$ cat config.mk
export PLATFORM = asap7
export DESIGN_NAME = alu_muldiv
export DESIGN_NICKNAME = d
export VERILOG_FILES = /design/src/rtl/alu_pkg.sv /design/src/rtl/alu_muldiv_iter.sv /design/src/rtl/alu_muldiv.sv
export SDC_FILE = /design/constraint.sdc
export NUM_CORES = 1
export LEC_CHECK = 0
export BUFFER_PORTS_ARGS = -buffer_cell BUFx4_ASAP7_75t_R
export CAP_MARGIN = 30
export CORE_ASPECT_RATIO = 1.2
export CORE_MARGIN = 1
export CORE_UTILIZATION = 64
export CORNER = TC
export CTS_CLUSTER_SIZE = 24
export DETAILED_ROUTE_END_ITERATION = 8
export PLACE_DENSITY = 0.94
export SYNTH_ARGS = -nofsm -noshare
export SYNTH_HDL_FRONTEND = slang
export SYNTH_HIERARCHICAL = 1
export SYNTH_MINIMUM_KEEP_SIZE = 0
export SYNTH_SLANG_ARGS = --single-unit
$ cat constraint.sdc
# times in ps, capacitances in fF
create_clock -name clk -period 848 [get_ports clk]
set_input_delay 84.8 -clock clk [delete_from_list [all_inputs] [get_ports clk]]
set_output_delay 84.8 -clock clk [all_outputs]
set_load 5 [all_outputs]
$ cat src/rtl/alu_pkg.sv
// Shared opcodes, FSM state type and op-class helper for alu_muldiv.
package alu_pkg;

  localparam int ALU_OPW = 4;

  localparam logic [3:0] ALU_AND   = 4'b0000;
  localparam logic [3:0] ALU_OR    = 4'b0001;
  localparam logic [3:0] ALU_ADD   = 4'b0010;
  localparam logic [3:0] ALU_XOR   = 4'b0011;
  localparam logic [3:0] ALU_SLTU  = 4'b0100;
  localparam logic [3:0] ALU_SUB   = 4'b0110;
  localparam logic [3:0] ALU_SLT   = 4'b0111;
  localparam logic [3:0] ALU_MULT  = 4'b1000;
  localparam logic [3:0] ALU_MULTU = 4'b1001;
  localparam logic [3:0] ALU_DIV   = 4'b1010;
  localparam logic [3:0] ALU_DIVU  = 4'b1011;
  localparam logic [3:0] ALU_NOR   = 4'b1100;
  localparam logic [3:0] ALU_MFHI  = 4'b1101;
  localparam logic [3:0] ALU_MFLO  = 4'b1110;

  typedef enum logic [1:0] {IDLE, CALC, FIX} state_t;

  function automatic logic is_muldiv(input logic [3:0] op);
    return op inside {ALU_MULT, ALU_MULTU, ALU_DIV, ALU_DIVU};
  endfunction

endpackage

$ cat src/rtl/alu_muldiv_iter.sv
// Unsigned magnitude datapath: shift-add multiplier and restoring divider,
// one bit per step_i, with {hi_o,lo_o} holding product or {remainder,quotient}.
module alu_muldiv_iter #(
  parameter int W = 32
) (
  input  logic         clk,
  input  logic         rst_n,
  input  logic         start_i,
  input  logic         step_i,
  input  logic         is_div_i,
  input  logic [W-1:0] a_i,
  input  logic [W-1:0] b_i,
  output logic [W-1:0] hi_o,
  output logic [W-1:0] lo_o,
  output logic         last_o
);

  localparam int CW = $clog2(W) + 1;

  logic [W-1:0]  hi_q, hi_d, lo_q, lo_d, m_q;
  logic          div_q;
  logic [CW-1:0] cnt_q;
  logic [W:0]    add_sum, trial;

  // lo holds the multiplier (mul) or the dividend shifting into the remainder (div)
  always_comb begin
    add_sum = {1'b0, hi_q} + (lo_q[0] ? {1'b0, m_q} : {(W+1){1'b0}});
    trial   = {hi_q, lo_q[W-1]} - {1'b0, m_q};
    if (div_q) begin
      if (!trial[W]) begin
        hi_d = trial[W-1:0];
        lo_d = {lo_q[W-2:0], 1'b1};
      end else begin
        hi_d = {hi_q[W-2:0], lo_q[W-1]};
        lo_d = {lo_q[W-2:0], 1'b0};
      end
    end else begin
      hi_d = add_sum[W:1];
      lo_d = {add_sum[0], lo_q[W-1:1]};
    end
  end

  always_ff @(posedge clk or negedge rst_n) begin
    if (!rst_n) begin
      hi_q  <= '0;
      lo_q  <= '0;
      m_q   <= '0;
      div_q <= 1'b0;
      cnt_q <= '0;
    end else if (start_i) begin
      hi_q  <= '0;
      lo_q  <= is_div_i ? a_i : b_i;
      m_q   <= is_div_i ? b_i : a_i;
      div_q <= is_div_i;
      cnt_q <= '0;
    end else if (step_i) begin
      hi_q  <= hi_d;
      lo_q  <= lo_d;
      cnt_q <= cnt_q + CW'(1);
    end
  end

  assign hi_o   = hi_q;
  assign lo_o   = lo_q;
  assign last_o = (cnt_q == CW'(W - 1));

endmodule

$ cat src/rtl/alu_muldiv.sv
// Registered MIPS-style ALU with iterative mul/div, HI/LO and valid/ready handshake.
// Define ALU_OVF_EN to build the signed ADD/SUB overflow flag.
module alu_muldiv
  import alu_pkg::*;
#(
  parameter int W   = 32,
  parameter int OPW = ALU_OPW
) (
  input  logic           clk,
  input  logic           rst_n,
  input  logic           in_valid,
  output logic           in_ready,
  input  logic [OPW-1:0] ALUop,
  input  logic [W-1:0]   opA,
  input  logic [W-1:0]   opB,
  output logic           out_valid,
  output logic [W-1:0]   result,
  output logic           zero,
  output logic           div0,
  output logic           overflow
);

  state_t       state_q;
  logic [W-1:0] hi_q, lo_q, result_q, a_q, res_d, sum, diff;
  logic [W-1:0] it_hi, it_lo, fix_hi_d, fix_lo_d, a_mag, b_mag;
  logic         zero_q, div0_q, valid_q, div_q, neg_lo_q, neg_hi_q, bzero_q;
  logic         accept, signed_op, div_op, a_neg, b_neg, it_last;

  assign accept    = in_valid && in_ready;
  assign signed_op = (ALUop == ALU_MULT) || (ALUop == ALU_DIV);
  assign div_op    = (ALUop == ALU_DIV) || (ALUop == ALU_DIVU);
  assign a_neg     = signed_op && opA[W-1];
  assign b_neg     = signed_op && opB[W-1];
  assign a_mag     = a_neg ? -opA : opA;
  assign b_mag     = b_neg ? -opB : opB;
  assign sum       = opA + opB;
  assign diff      = opA - opB;

  alu_muldiv_iter #(.W(W)) u_iter (
    .clk      (clk),
    .rst_n    (rst_n),
    .start_i  (accept && is_muldiv(ALUop)),
    .step_i   (state_q == CALC),
    .is_div_i (div_op),
    .a_i      (a_mag),
    .b_i      (b_mag),
    .hi_o     (it_hi),
    .lo_o     (it_lo),
    .last_o   (it_last)
  );

  always_comb begin
    res_d = '0;
    case (ALUop)
      ALU_AND:  res_d = opA & opB;
      ALU_OR:   res_d = opA | opB;
      ALU_XOR:  res_d = opA ^ opB;
      ALU_NOR:  res_d = ~(opA | opB);
      ALU_ADD:  res_d = sum;
      ALU_SUB:  res_d = diff;
      ALU_SLT:  res_d = {{(W-1){1'b0}}, ($signed(opA) < $signed(opB))};
      ALU_SLTU: res_d = {{(W-1){1'b0}}, (opA < opB)};
      ALU_MFHI: res_d = hi_q;
      ALU_MFLO: res_d = lo_q;
      default:  res_d = '0;
    endcase
  end

  // Divide-by-zero bypasses the datapath result entirely; sign fixes apply otherwise
  always_comb begin
    fix_hi_d = it_hi;
    fix_lo_d = it_lo;
    if (!div_q) begin
      if (neg_lo_q) {fix_hi_d, fix_lo_d} = -{it_hi, it_lo};
    end else if (bzero_q) begin
      fix_hi_d = a_q;
      fix_lo_d = '1;
    end else begin
      if (neg_lo_q) fix_lo_d = -it_lo;
      if (neg_hi_q) fix_hi_d = -it_hi;
    end
  end

  always_ff @(posedge clk or negedge rst_n) begin
    if (!rst_n) begin
      state_q  <= IDLE;
      hi_q     <= '0;
      lo_q     <= '0;
      result_q <= '0;
      zero_q   <= 1'b1;
      div0_q   <= 1'b0;
      valid_q  <= 1'b0;
      a_q      <= '0;
      div_q    <= 1'b0;
      neg_lo_q <= 1'b0;
      neg_hi_q <= 1'b0;
      bzero_q  <= 1'b0;
    end else begin
      valid_q <= 1'b0;
      case (state_q)
        IDLE: if (accept) begin
          if (is_muldiv(ALUop)) begin
            state_q  <= CALC;
            a_q      <= opA;
            div_q    <= div_op;
            neg_lo_q <= a_neg ^ b_neg;
            neg_hi_q <= a_neg;
            bzero_q  <= (opB == '0);
          end else begin
            result_q <= res_d;
            zero_q   <= (res_d == '0);
            div0_q   <= 1'b0;
            valid_q  <= 1'b1;
          end
        end
        CALC: if (it_last) state_q <= FIX;
        FIX: begin
          hi_q     <= fix_hi_d;
          lo_q     <= fix_lo_d;
          result_q <= fix_lo_d;
          zero_q   <= (fix_lo_d == '0);
          div0_q   <= div_q && bzero_q;
          valid_q  <= 1'b1;
          state_q  <= IDLE;
        end
        default: state_q <= IDLE;
      endcase
    end
  end

`ifdef ALU_OVF_EN
  logic ovf_d, ovf_q;

  always_comb begin
    ovf_d = 1'b0;
    if (ALUop == ALU_ADD)
      ovf_d = (opA[W-1] == opB[W-1]) && (sum[W-1] != opA[W-1]);
    else if (ALUop == ALU_SUB)
      ovf_d = (opA[W-1] != opB[W-1]) && (diff[W-1] != opA[W-1]);
  end

  always_ff @(posedge clk or negedge rst_n) begin
    if (!rst_n)
      ovf_q <= 1'b0;
    else if (accept && !is_muldiv(ALUop))
      ovf_q <= ovf_d;
    else if (state_q == FIX)
      ovf_q <= 1'b0;
  end

  assign overflow = ovf_q;
`else
  assign overflow = 1'b0;
`endif

  assign in_ready  = (state_q == IDLE);
  assign out_valid = valid_q;
  assign result    = result_q;
  assign zero      = zero_q;
  assign div0      = div0_q;

endmodule
==> results by group, run 1 <==
Timing
  • Worst slew margin: -7.71%
  • Setup_tns: 0 ps
  • Clk_skew: 11.1 ps
  • Fin worst setup slack: 128 ps
  • Final hold vios: 0
  • Final setup violation count: 0
  • Max Slew Vio Count: 35
  • Max Freq: 1.39 GHz
  • RSZ-0062 raised after global routing: no
  • Slew @ Worst Pin: 345 ps
  • Minimum clock period: 720 ps
  • Tcrit/Tclk final: 84.9%
  • Hold WS: 4.33 ps

GRT
  • Gr ovfl total: 0
  • Vias in the first global route: 32,489
  • GRT Util Overall: 17.3%
  • First-pass GRT wire length: 17,800 um
  • Largest net degree at the start of global routing: 117

Routing
  • Final antenna-violating net count: 0
  • # DRC: 0
  • DR vias: 37,305
  • Final WL: 12,100 um
  • DR vias/cell: 9.26
  • DRT Pass-1 Iters: 6
  • Drt wl/cell: 3.00 um
  • Initial drt markers: 1,323

Critical path
  • Critical Path AT: 781 ps
  • CP Capture Type: flip-flop
  • Crit Path Class: reg -> reg
  • Worst Path Required: 909 ps
  • Largest fanout on the critical path: 14
  • Crit path launch type: flip-flop

Power and ir drop
  • Combinational share of power: 70.9%
  • Flop pwr share: 22.2%
  • Internal power: 2070 uW
  • Part of the power in the clock network: 6.9%
  • Switching pwr: 1690 uW
  • Sw Ratio: 45.0%
  • Power Dens Cells: 8170 nW/um2
  • Leakage: 0.346 uW
  • IR drop worst, VDD: 0.00366 V

Floorplan
  • Core ar.: 696 um2
  • Die height: 31.0 um
  • # IOs: 108
  • Die area: 810 um2
  • Die Wd: 26.1 um
  • Num rows: 107
  • Initial core utilization: 64.4%

Yosys
  • Count of different cell masters after synthesis: 55
  • Syn avg cell area: 0.120 um2
  • Top FF cell, synth: DFFASRHQNx1
  • Seq cells post-synth: 240
  • Fraction of registers with async set or reset after synthesis: 100%
  • Cell Area, Synth: 448 um2
  • Synth top area share: 20.3%
  • Yosys warns: 33
  • Post-synthesis cell count: 3,721
  • Area contributors post-synth: DFFASRHQNx1 (20%), XNOR2x2 (8.8%), AO21x1 (6.5%)
  • Sequential area share after synthesis: 20.3%
  • Largest area contributor in the netlist: DFFASRHQNx1

Run status
  • Violated checks: slew limit
  • Status: finished, violations left

Clock network
  • Clk buf depth: 3
  • Clock sink count: 240
  • CTS root buffer: BUFx8
  • Clock slew at reported path FFs: 19 ps
  • CTS Buf Count: 15
  • CTS tree: done
  • # resized after CTS: 0
  • Worst-Skew Late Latency: 92 ps
  • Post-CTS Setup Bufs: 0
  • Htree depth: 1
  • Hold-fix buffers, CTS: 0

Flow run
  • Max-Cap Viols: 0

Cells and area
  • Sequential Area: 91.0 um2
  • Area growth syn-to-layout: 2.65%
  • Core Util, Final: 66.1%
  • Number of inserted diodes: 0
  • Multi-input logic area: 318 um2
  • NumNets Final: 3,884
  • Layout cell share with drive strength beyond 1: 36.7%
  • Layout filler cell count: 3,192

Place
  • I/O Buffers: 106
  • Gp weighted congestion: 0.628
  • Detailed Place HPWL: 9180 um
  • Dpl ws: 65.9 ps

Min path
  • HP Class: in -> async
## cells in the mapped netlist, types with 5 or more instances
| master | n |
|---|---|
| AO222x2 | 9 |
| AOI22x1 | 13 |
| INVx1 | 288 |
| OA222x2 | 12 |
| OA33x2 | 5 |
| NOR3x1 | 13 |
| OA211x2 | 143 |
| BUFx3 | 17 |
| AOI221x1 | 15 |
| NAND2x1 | 214 |
| AND4x1 | 36 |
| OR2x2 | 94 |
| AO32x1 | 56 |
| OR4x1 | 67 |
| OR3x1 | 170 |
| XNOR2x2 | 246 |
| AO21x1 | 331 |
| XNOR2x1 | 24 |
| AO31x2 | 15 |
| OA221x2 | 5 |
| OAI22x1 | 27 |
| DFFASRHQNx1 | 240 |
| NAND3x1 | 6 |
| OA21x2 | 155 |
| OR5x1 | 28 |
| AND5x1 | 10 |
| AO211x2 | 11 |
| OA22x2 | 37 |
| FAx1 | 5 |
| AO221x1 | 53 |
| NOR2x1 | 174 |
| INVx3 | 5 |
| AND2x2 | 310 |
| INVx2 | 19 |
| AOI211x1 | 19 |
| AOI21x1 | 135 |
| OAI21x1 | 83 |
| XOR2x2 | 58 |
| AND3x1 | 156 |
| BUFx2 | 263 |
| MAJx2 | 81 |
| OA31x2 | 14 |
| BUFx6f | 19 |
| AO22x1 | 16 |
## metal layers
layer  routed length [um]  global-route usage, %  vias up
M4                   1960                   4.06      484
M1                      -                      -    12998
M6                     11                 0.0545       13
M5                    616                   5.32       23
M2                   3140                   36.0    19818
M3                   6280                   38.0     3969
M7                     78                  0.957        -
## area by class of cell
type                            count  area share (%)
Multi-Input combinational cell   2859            69.2
Inverter                          313            3.10
Clock buffer                       20            1.08
Tap cell                          214            1.36
Clock inverter                      5           0.193
Timing Repair Buffer              138            3.04
Sequential cell                   240            19.8
Tie cell                          241            2.29
## worst max-delay path, cell delays in order (launching register included)
cell         delay (ps)
DFFASRHQNx1          95
INVx3                42
OR5x1                72
OR4x1                63
OR5x1                74
OR4x1                76
OR2x2                49
NOR2x1               40
BUFx3                44
AND3x1               36
OAI21x1              11
AO21x1               24
OA211x2              37
AOI21x1              15
## registers in the layout, summed over array words and instances (netlist names), 2 cells and up
| name | cells |
|---|---|
| a_q | 32 |
| hi_q | 32 |
| lo_q | 32 |
| result | 32 |
| state_q | 2 |
| u_iter/cnt_q | 6 |
| u_iter/hi_o | 32 |
| u_iter/lo_o | 32 |
| u_iter/m_q | 32 |
## logic make-up after synthesis
logic type	count (synthesis)	synth area share, %
buf+inv	619	8.67
fa+ha+maj	86	2.60
other cells	3	0.0293
compound gates	1163	30.5
xor+xnor	328	11.8
simple gates	1282	26.0
flops	240	20.3
## stage by stage
step / area (um2) / total power, uW / std cells
floorplan: 458 / 3200 / 3959
global placement: 454 / 3400 / 4005
detailed placement: 454 / 3440 / 4005
CTS: 460 / 3700 / 4030
global route: 460 / 3840 / 4030
finish: 460 / 3760 / 4030
## power by group through the flow
| stage | clock [uW] | combinational, uW | sequential, uW |
|---|---|---|---|
| after floorplan | 0 | 2540 | 660 |
| after global routing | 266 | 2740 | 843 |
| after global placement | 0 | 2570 | 829 |
| after CTS | 255 | 2620 | 826 |
| final | 260 | 2660 | 835 |
| after detailed placement | 0 | 2610 | 831 |
## worst paths after layout
check,from,end,slack (ps),cells after the start
worst max-delay path,u_iter/lo_o[0],hi_q[24],128,13
worst min-delay path,rst_n,u_iter/cnt_q[4],4,1
worst max register to register,u_iter/lo_o[0],hi_q[24],128,13
worst min register to register,hi_q[8],hi_q[8],58,1
max in group asynchronous,rst_n,zero,659,2
min in group clk,in_valid,neg_hi_q,29,2
## placed cells by master, fill, tap and decap left out, drive strengths merged, types with 6 or more instances in the layout
| master | netlist | routed |
|---|---|---|
| AND2 | 313 | 313 |
| AND3 | 156 | 156 |
| AND4 | 36 | 36 |
| AND5 | 11 | 11 |
| AO21 | 333 | 333 |
| AO211 | 11 | 11 |
| AO22 | 18 | 18 |
| AO221 | 54 | 54 |
| AO222 | 9 | 9 |
| AO31 | 15 | 15 |
| AO32 | 56 | 56 |
| AOI21 | 135 | 135 |
| AOI211 | 19 | 19 |
| AOI22 | 13 | 13 |
| AOI221 | 15 | 15 |
| BUF | 306 | 158 |
| DFFASRHQN | 240 | 240 |
| INV | 313 | 317 |
| MAJ | 81 | 81 |
| NAND2 | 214 | 214 |
| NAND3 | 6 | 6 |
| NOR2 | 174 | 174 |
| NOR3 | 13 | 13 |
| OA21 | 155 | 155 |
| OA211 | 143 | 143 |
| OA22 | 37 | 37 |
| OA222 | 12 | 12 |
| OA31 | 14 | 14 |
| OAI21 | 83 | 83 |
| OAI22 | 27 | 27 |
| OR2 | 94 | 94 |
| OR3 | 170 | 170 |
| OR4 | 67 | 67 |
| OR5 | 28 | 28 |
| TIEHI | 2 | 240 |
| XNOR2 | 270 | 270 |
| XOR2 | 58 | 58 |
(Power assumes the default switching activity.)
==> run 2: changes to the inputs <==
CORE_UTILIZATION = 58   (was 64)
PLACE_DENSITY = 0.9   (was 0.94)
clock period = 600 ps   (was 848 ps; I/O delays follow)
==> run 2 against run 1 <==
Against the previous run: the run ends with slew limit, setup timing unresolved; register-to-register slack got worse by 160 ps; clock skew decreased by 1.1 ps; non-clock buffer count increased by 213; clock power increased by 46%; count of clock-buffer cells in the layout increased by 1; combinational power increased by 48%; via count increased by 2.8%; critical path type unchanged; largest power group unchanged.
==> results by group, run 2 (synthesis results as in run 1) <==
Timing
  • Final setup violation count: 6
  • Max Slew Vio Count: 67
  • Fin worst setup slack: -33.1 ps
  • Slew @ Worst Pin: 416 ps
  • Clk_skew: 10.1 ps
  • Worst slew margin: -29.8%
  • Tcrit/Tclk final: 106%
  • Max Freq: 1.58 GHz
  • Minimum clock period: 633 ps
  • Final hold vios: 0
  • Hold WS: 5.47 ps

Power and ir drop
  • IR drop worst, VDD: 0.00492 V
  • Leakage: 0.374 uW
  • Power Dens Cells: 11,200 nW/um2

Cells and area
  • Most frequent cells in the layout: AO21x1 (330), AND2x2 (309), INVx1 (276)
  • Core Util, Final: 62.9%
  • Layout cell share with drive strength beyond 1: 40.3%
  • Commonest non-fill, non-tap cell in the layout: AO21x1
  • Number of inserted diodes: 0
  • NumNets Final: 4,097
  • Area growth syn-to-layout: 7.64%

Routing
  • M3 routed WL: 6500 um
  • # DRC: 0
  • Drt wl/cell: 2.88 um
  • WL M2: 3180 um
  • Final antenna-violating net count: 0
  • M4 Wirelength: 1970 um
  • Initial drt markers: 1,230
  • Final WL: 12,400 um
  • DR vias: 38,357
  • DRT Pass-1 Iters: 4
  • DR vias/cell: 8.90

Critical path
  • CP Capture Type: flip-flop
  • RR Startpoint: u_iter/lo_o[0]
  • RR Endpoint: u_iter/hi_o[31]
  • Critical Path AT: 701 ps
  • Buf/Inv on CP: 1
  • Worst Path Required: 667 ps
  • Reg-to-reg slack, setup: -33 ps
  • Crit path launch type: flip-flop
  • Crit Path Class: reg -> reg
  • Largest fanout on the critical path: 123
  • Critical path's top delay family: compound AO/OA/AOI/OAI gates
  • Slowest stage delay, CP: 79 ps
  • Cell depth of the worst flop-to-flop path: 11
  • Critical Path, Cell by Cell: BUFx10 > NOR3x1 > OR4x1 > AO31x2 > OR4x1 > OA31x2 > OA211x2 > OA31x2 > OA21x2 > OAI22x1 > OA21x2
  • Crit-path slowest cell: NOR3x1

GRT
  • Vias in the first global route: 33,725
  • GRT Util Overall: 16.2%
  • Gr ovfl total: 0
  • Largest net degree at the start of global routing: 148
  • First-pass GRT wire length: 18,400 um

Min path
  • Hold wc startpoint: in_valid
  • Hold Path Sink: neg_hi_q
  • Worst hold path cell count: 2
  • HP Class: in -> reg

Floorplan
  • # IOs: 108
  • Core ar.: 766 um2
  • Die height: 32.4 um
  • Initial core utilization: 58.5%
  • Die Wd: 27.4 um
  • Die area: 888 um2
  • Num rows: 112

Clock network
  • Clock slew at reported path FFs: 18 ps
  • Worst-Skew Late Latency: 89 ps
  • Htree depth: 1
  • Clock sink count: 240
  • CTS tree: done
  • CTS root buffer: BUFx8
  • Clk buf depth: 3
  • CTS Buf Count: 15

Flow run
  • Max-Cap Viols: 0

Place
  • Detailed Place HPWL: 9630 um
  • I/O Buffers: 106
  • Gp weighted congestion: 0.663

Run status
  • Violated checks: slew limit, setup timing
  • Status: finished, violations left
==> run 2: cell types whose count changed in the layout (fill, tap and decap cells not counted), moves of 2 or more <==
cell | previous run | this run
BUFx3 | 27 | 226
INVx1 | 284 | 276
BUFx2 | 3 | 5
INVx4 | 3 | 7
INVx2 | 22 | 25
BUFx6f | 6 | 14
BUFx10 | 1 | 5
==> run 2: how the worst max path moves through the flow <==
| stage | slack [ps] | to | cells past startpoint | start |
|---|---|---|---|---|
| after floorplan | -42 | zero | 22 | opB[3] |
| after global placement | -59 | u_iter/lo_o[30] | 17 | opA[2] |
| after detailed placement | -65 | result[0] | 21 | opA[2] |
| after CTS | 19 | hi_q[24] | 13 | u_iter/lo_o[0] |
| after global routing | -6 | u_iter/hi_o[31] | 11 | u_iter/lo_o[0] |
| final | -33 | u_iter/hi_o[31] | 11 | u_iter/lo_o[0] |
==> run 2: power breakdown <==
part / switching (uW) / leakage, uW / internal, uW
clock: 189 / 0.00901 / 191
combinational: 1900 / 0.325 / 2050
sequential: 333 / 0.0403 / 765
==> run 2: timing repair <==
item	CTS	global route
gates resized for setup	0	1
hold buffers	3	0
hold endpoints to repair	45	0
endpoints found under the setup margin	0	2
setup buffers	0	0
==> run 2: cell type report <==
cell class / count / area, um2
clock buffer: 21 / 5.28
clock inverter: 5 / 1.08
fill: 3605 / 284
inverter: 313 / 14.5
multi-input combinational: 2859 / 318
sequential: 240 / 91.0
tap: 281 / 8.19
tie: 241 / 10.5
timing repair buffer: 351 / 33.4
==> run 2: through the flow <==
stage                     area [um2]  setup slack [ps]  total power [uW]  TNS [ps]  cells
after floorplan                  461             -41.6              4540      -176   3959
after global placement           475             -59.0              4910      -571   4282
after detailed placement         475             -64.5              4960      -653   4282
after CTS                        482              19.1              5340         0   4311
after global routing             482             -5.89              5550     -11.4   4311
final                            482             -33.1              5420      -123   4311
==> run 2: routing by layer <==
layer  vias up  GRT usage, %  share of wire [%]
M6           2         0.540               0.19
M7           -         0.436              0.097
M1       13419             -                  -
M5           9          5.50                5.8
M3        4180          36.4                 52
M2       20229          32.8                 26
M4         518          2.89                 16
==> run 2: worst reg2reg max path: stages (launching register included) <==
cell         delay, ps
DFFASRHQNx1         74
BUFx10              44
NOR3x1             198
OR4x1               58
AO31x2              31
OR4x1               34
OA31x2              27
OA211x2             45
OA31x2              35
OA21x2              29
OAI22x1             14
OA21x2              25
==> run 3: changes to the inputs <==
RECOVER_POWER = 25   (was unset)
==> run 3 against run 2 <==
Against the previous run: the run ends with capacitance limit, slew limit, setup timing unresolved; setup slack about the same; final cell count is the same; highest routed layer unchanged; cell area is essentially flat; worst hold slack about the same; clock power hardly changed; die area unchanged; routed wire length is essentially flat; combinational power about the same; non-clock buffer count unchanged.
==> results by group, run 3 (synthesis results as in run 1) <==
Timing
  • Slew @ Worst Pin: 498 ps
  • Final setup violation count: 6
  • Final hold vios: 0
  • Clk_skew: 10.0 ps
  • Minimum clock period: 633 ps
  • Hold WS: 5.49 ps
  • Max Slew Vio Count: 239
  • Max Freq: 1.58 GHz
  • Tcrit/Tclk final: 106%
  • Fin worst setup slack: -33.1 ps
  • Worst slew margin: -55.5%

Cells and area
  • Number of inserted diodes: 0
  • Layout filler cell count: 3,607
  • Layout cell share with drive strength beyond 1: 40.3%
  • NumNets Final: 4,097
  • Fin cells: 4,311
  • Area growth syn-to-layout: 7.60%
  • Multi-input logic area: 318 um2
  • Sequential Area: 91.0 um2
  • Commonest non-fill, non-tap cell in the layout: AO21x1
  • Most frequent cells in the layout: AO21x1 (330), AND2x2 (309), INVx1 (276)

Floorplan
  • Num rows: 112
  • Die Wd: 27.4 um
  • # IOs: 108
  • Die height: 32.4 um
  • Die area: 888 um2
  • Initial core utilization: 58.5%
  • Core ar.: 766 um2

Critical path
  • Worst Path Required: 667 ps
  • Crit Path Class: reg -> reg
  • Largest fanout on the critical path: 123
  • Crit path launch type: flip-flop
  • Cell depth of the worst flop-to-flop path: 11
  • Critical Path AT: 701 ps
  • CP Capture Type: flip-flop

Power and ir drop
  • Sw Ratio: 44.6%
  • Part of the power in the clock network: 7.0%
  • Power Dens Cells: 11,300 nW/um2
  • Flop pwr share: 20.3%
  • Switching pwr: 2420 uW
  • Combinational share of power: 72.8%
  • IR drop worst, VDD: 0.00492 V
  • Internal power: 3000 uW
  • Leakage: 0.374 uW

Clock network
  • Htree depth: 1
  • Clock slew at reported path FFs: 18 ps
  • Post-CTS Setup Bufs: 0
  • Clock sink count: 240
  • Worst-Skew Late Latency: 88 ps
  • Clk buf depth: 3
  • CTS tree: done
  • CTS root buffer: BUFx8
  • CTS Buf Count: 15

Place
  • Placed insts: 4,282
  • I/O Buffers: 106
  • Detailed Place HPWL: 9630 um
  • Gp weighted congestion: 0.663

Routing
  • DR vias: 38,343
  • # DRC: 0
  • Initial drt markers: 1,230
  • DRT Pass-1 Iters: 4
  • Drt wl/cell: 2.88 um
  • Final antenna-violating net count: 0
  • Final WL: 12,400 um
  • DR vias/cell: 8.89

Run status
  • Violated checks: capacitance limit, slew limit, setup timing
  • Status: finished, violations left

GRT
  • Vias in the first global route: 33,725
  • GRT Util Overall: 16.2%
  • Largest net degree at the start of global routing: 148
  • First-pass GRT wire length: 18,400 um
  • Gr ovfl total: 0

Min path
  • HP Class: in -> reg
  • Worst hold path cell count: 2

Flow run
  • Max-Cap Viols: 1
==> run 3: worst max-delay path: stages, from the launching register on <==
cell         delay [ps]
DFFASRHQNx1          74
BUFx10               43
NOR3x1               79
OR4x1                58
AO31x2               30
OR4x1                33
OA31x2               27
OA211x2              45
OA31x2               33
OA21x2               28
OAI22x1              14
OA21x2               25
==> run 3: through the flow <==
step	instance area [um2]	worst slack (ps)	util [%]	setup TNS, ps	power (uW)
after global placement	475	-59.0	62.1	-571	4910
after CTS	482	19.1	62.9	0	5340
after detailed placement	475	-64.5	62.1	-653	4960
after global routing	482	-5.89	62.9	-11.4	5550
final	482	-33.1	62.9	-123	5420
after floorplan	461	-41.6	-	-176	4540
==> run 3: final timing paths <==
check | start | end | slack (ps)
max in group asynchronous | rst_n | result[21] | 178
setup reg to reg | u_iter/lo_o[0] | u_iter/hi_o[31] | -33
min in group asynchronous | rst_n | u_iter/hi_o[7] | 67
setup / recovery | u_iter/lo_o[0] | u_iter/hi_o[31] | -33
hold / removal | in_valid | neg_hi_q | 5
hold reg to reg | lo_q[15] | lo_q[15] | 57
==> run 3: power by group through the flow <==
| stage | registers [uW] | logic [uW] | clock network, uW |
|---|---|---|---|
| 2_1_floorplan | 933 | 3600 | 0 |
| 3_3_place_gp | 1090 | 3820 | 0 |
| 3_5_place_dp | 1090 | 3860 | 0 |
| 4_1_cts | 1090 | 3880 | 376 |
| 5_1_grt | 1110 | 4050 | 388 |
| 6_report | 1100 | 3940 | 379 |
==> run 3: final cells by class <==
class	count	share of cell area [%]
Clock buffer	21	1.10
Clock inverter	5	0.224
Inverter	313	3.01
Multi-Input combinational cell	2859	66.0
Sequential cell	240	18.9
Tap cell	281	1.70
Tie cell	241	2.19
Timing Repair Buffer	351	6.89
==> run 3: timing repair <==
| action | CTS | global route |
|---|---|---|
| resized for setup | 0 | 1 |
| setup endpoints to repair | 0 | 2 |
| hold buffers | 3 | 0 |
| hold endpoints to repair | 45 | 0 |
==> run 3: per-layer routing <==
layer,share of wire (%),track usage (%),vias to the layer above,routed length (um)
M1,-,-,13419,-
M2,26,32.8,20270,3210
M3,52,36.4,4128,6510
M4,16,2.89,515,1940
M5,5.8,5.50,9,715
M6,0.19,0.540,2,24
M7,0.097,0.436,-,12
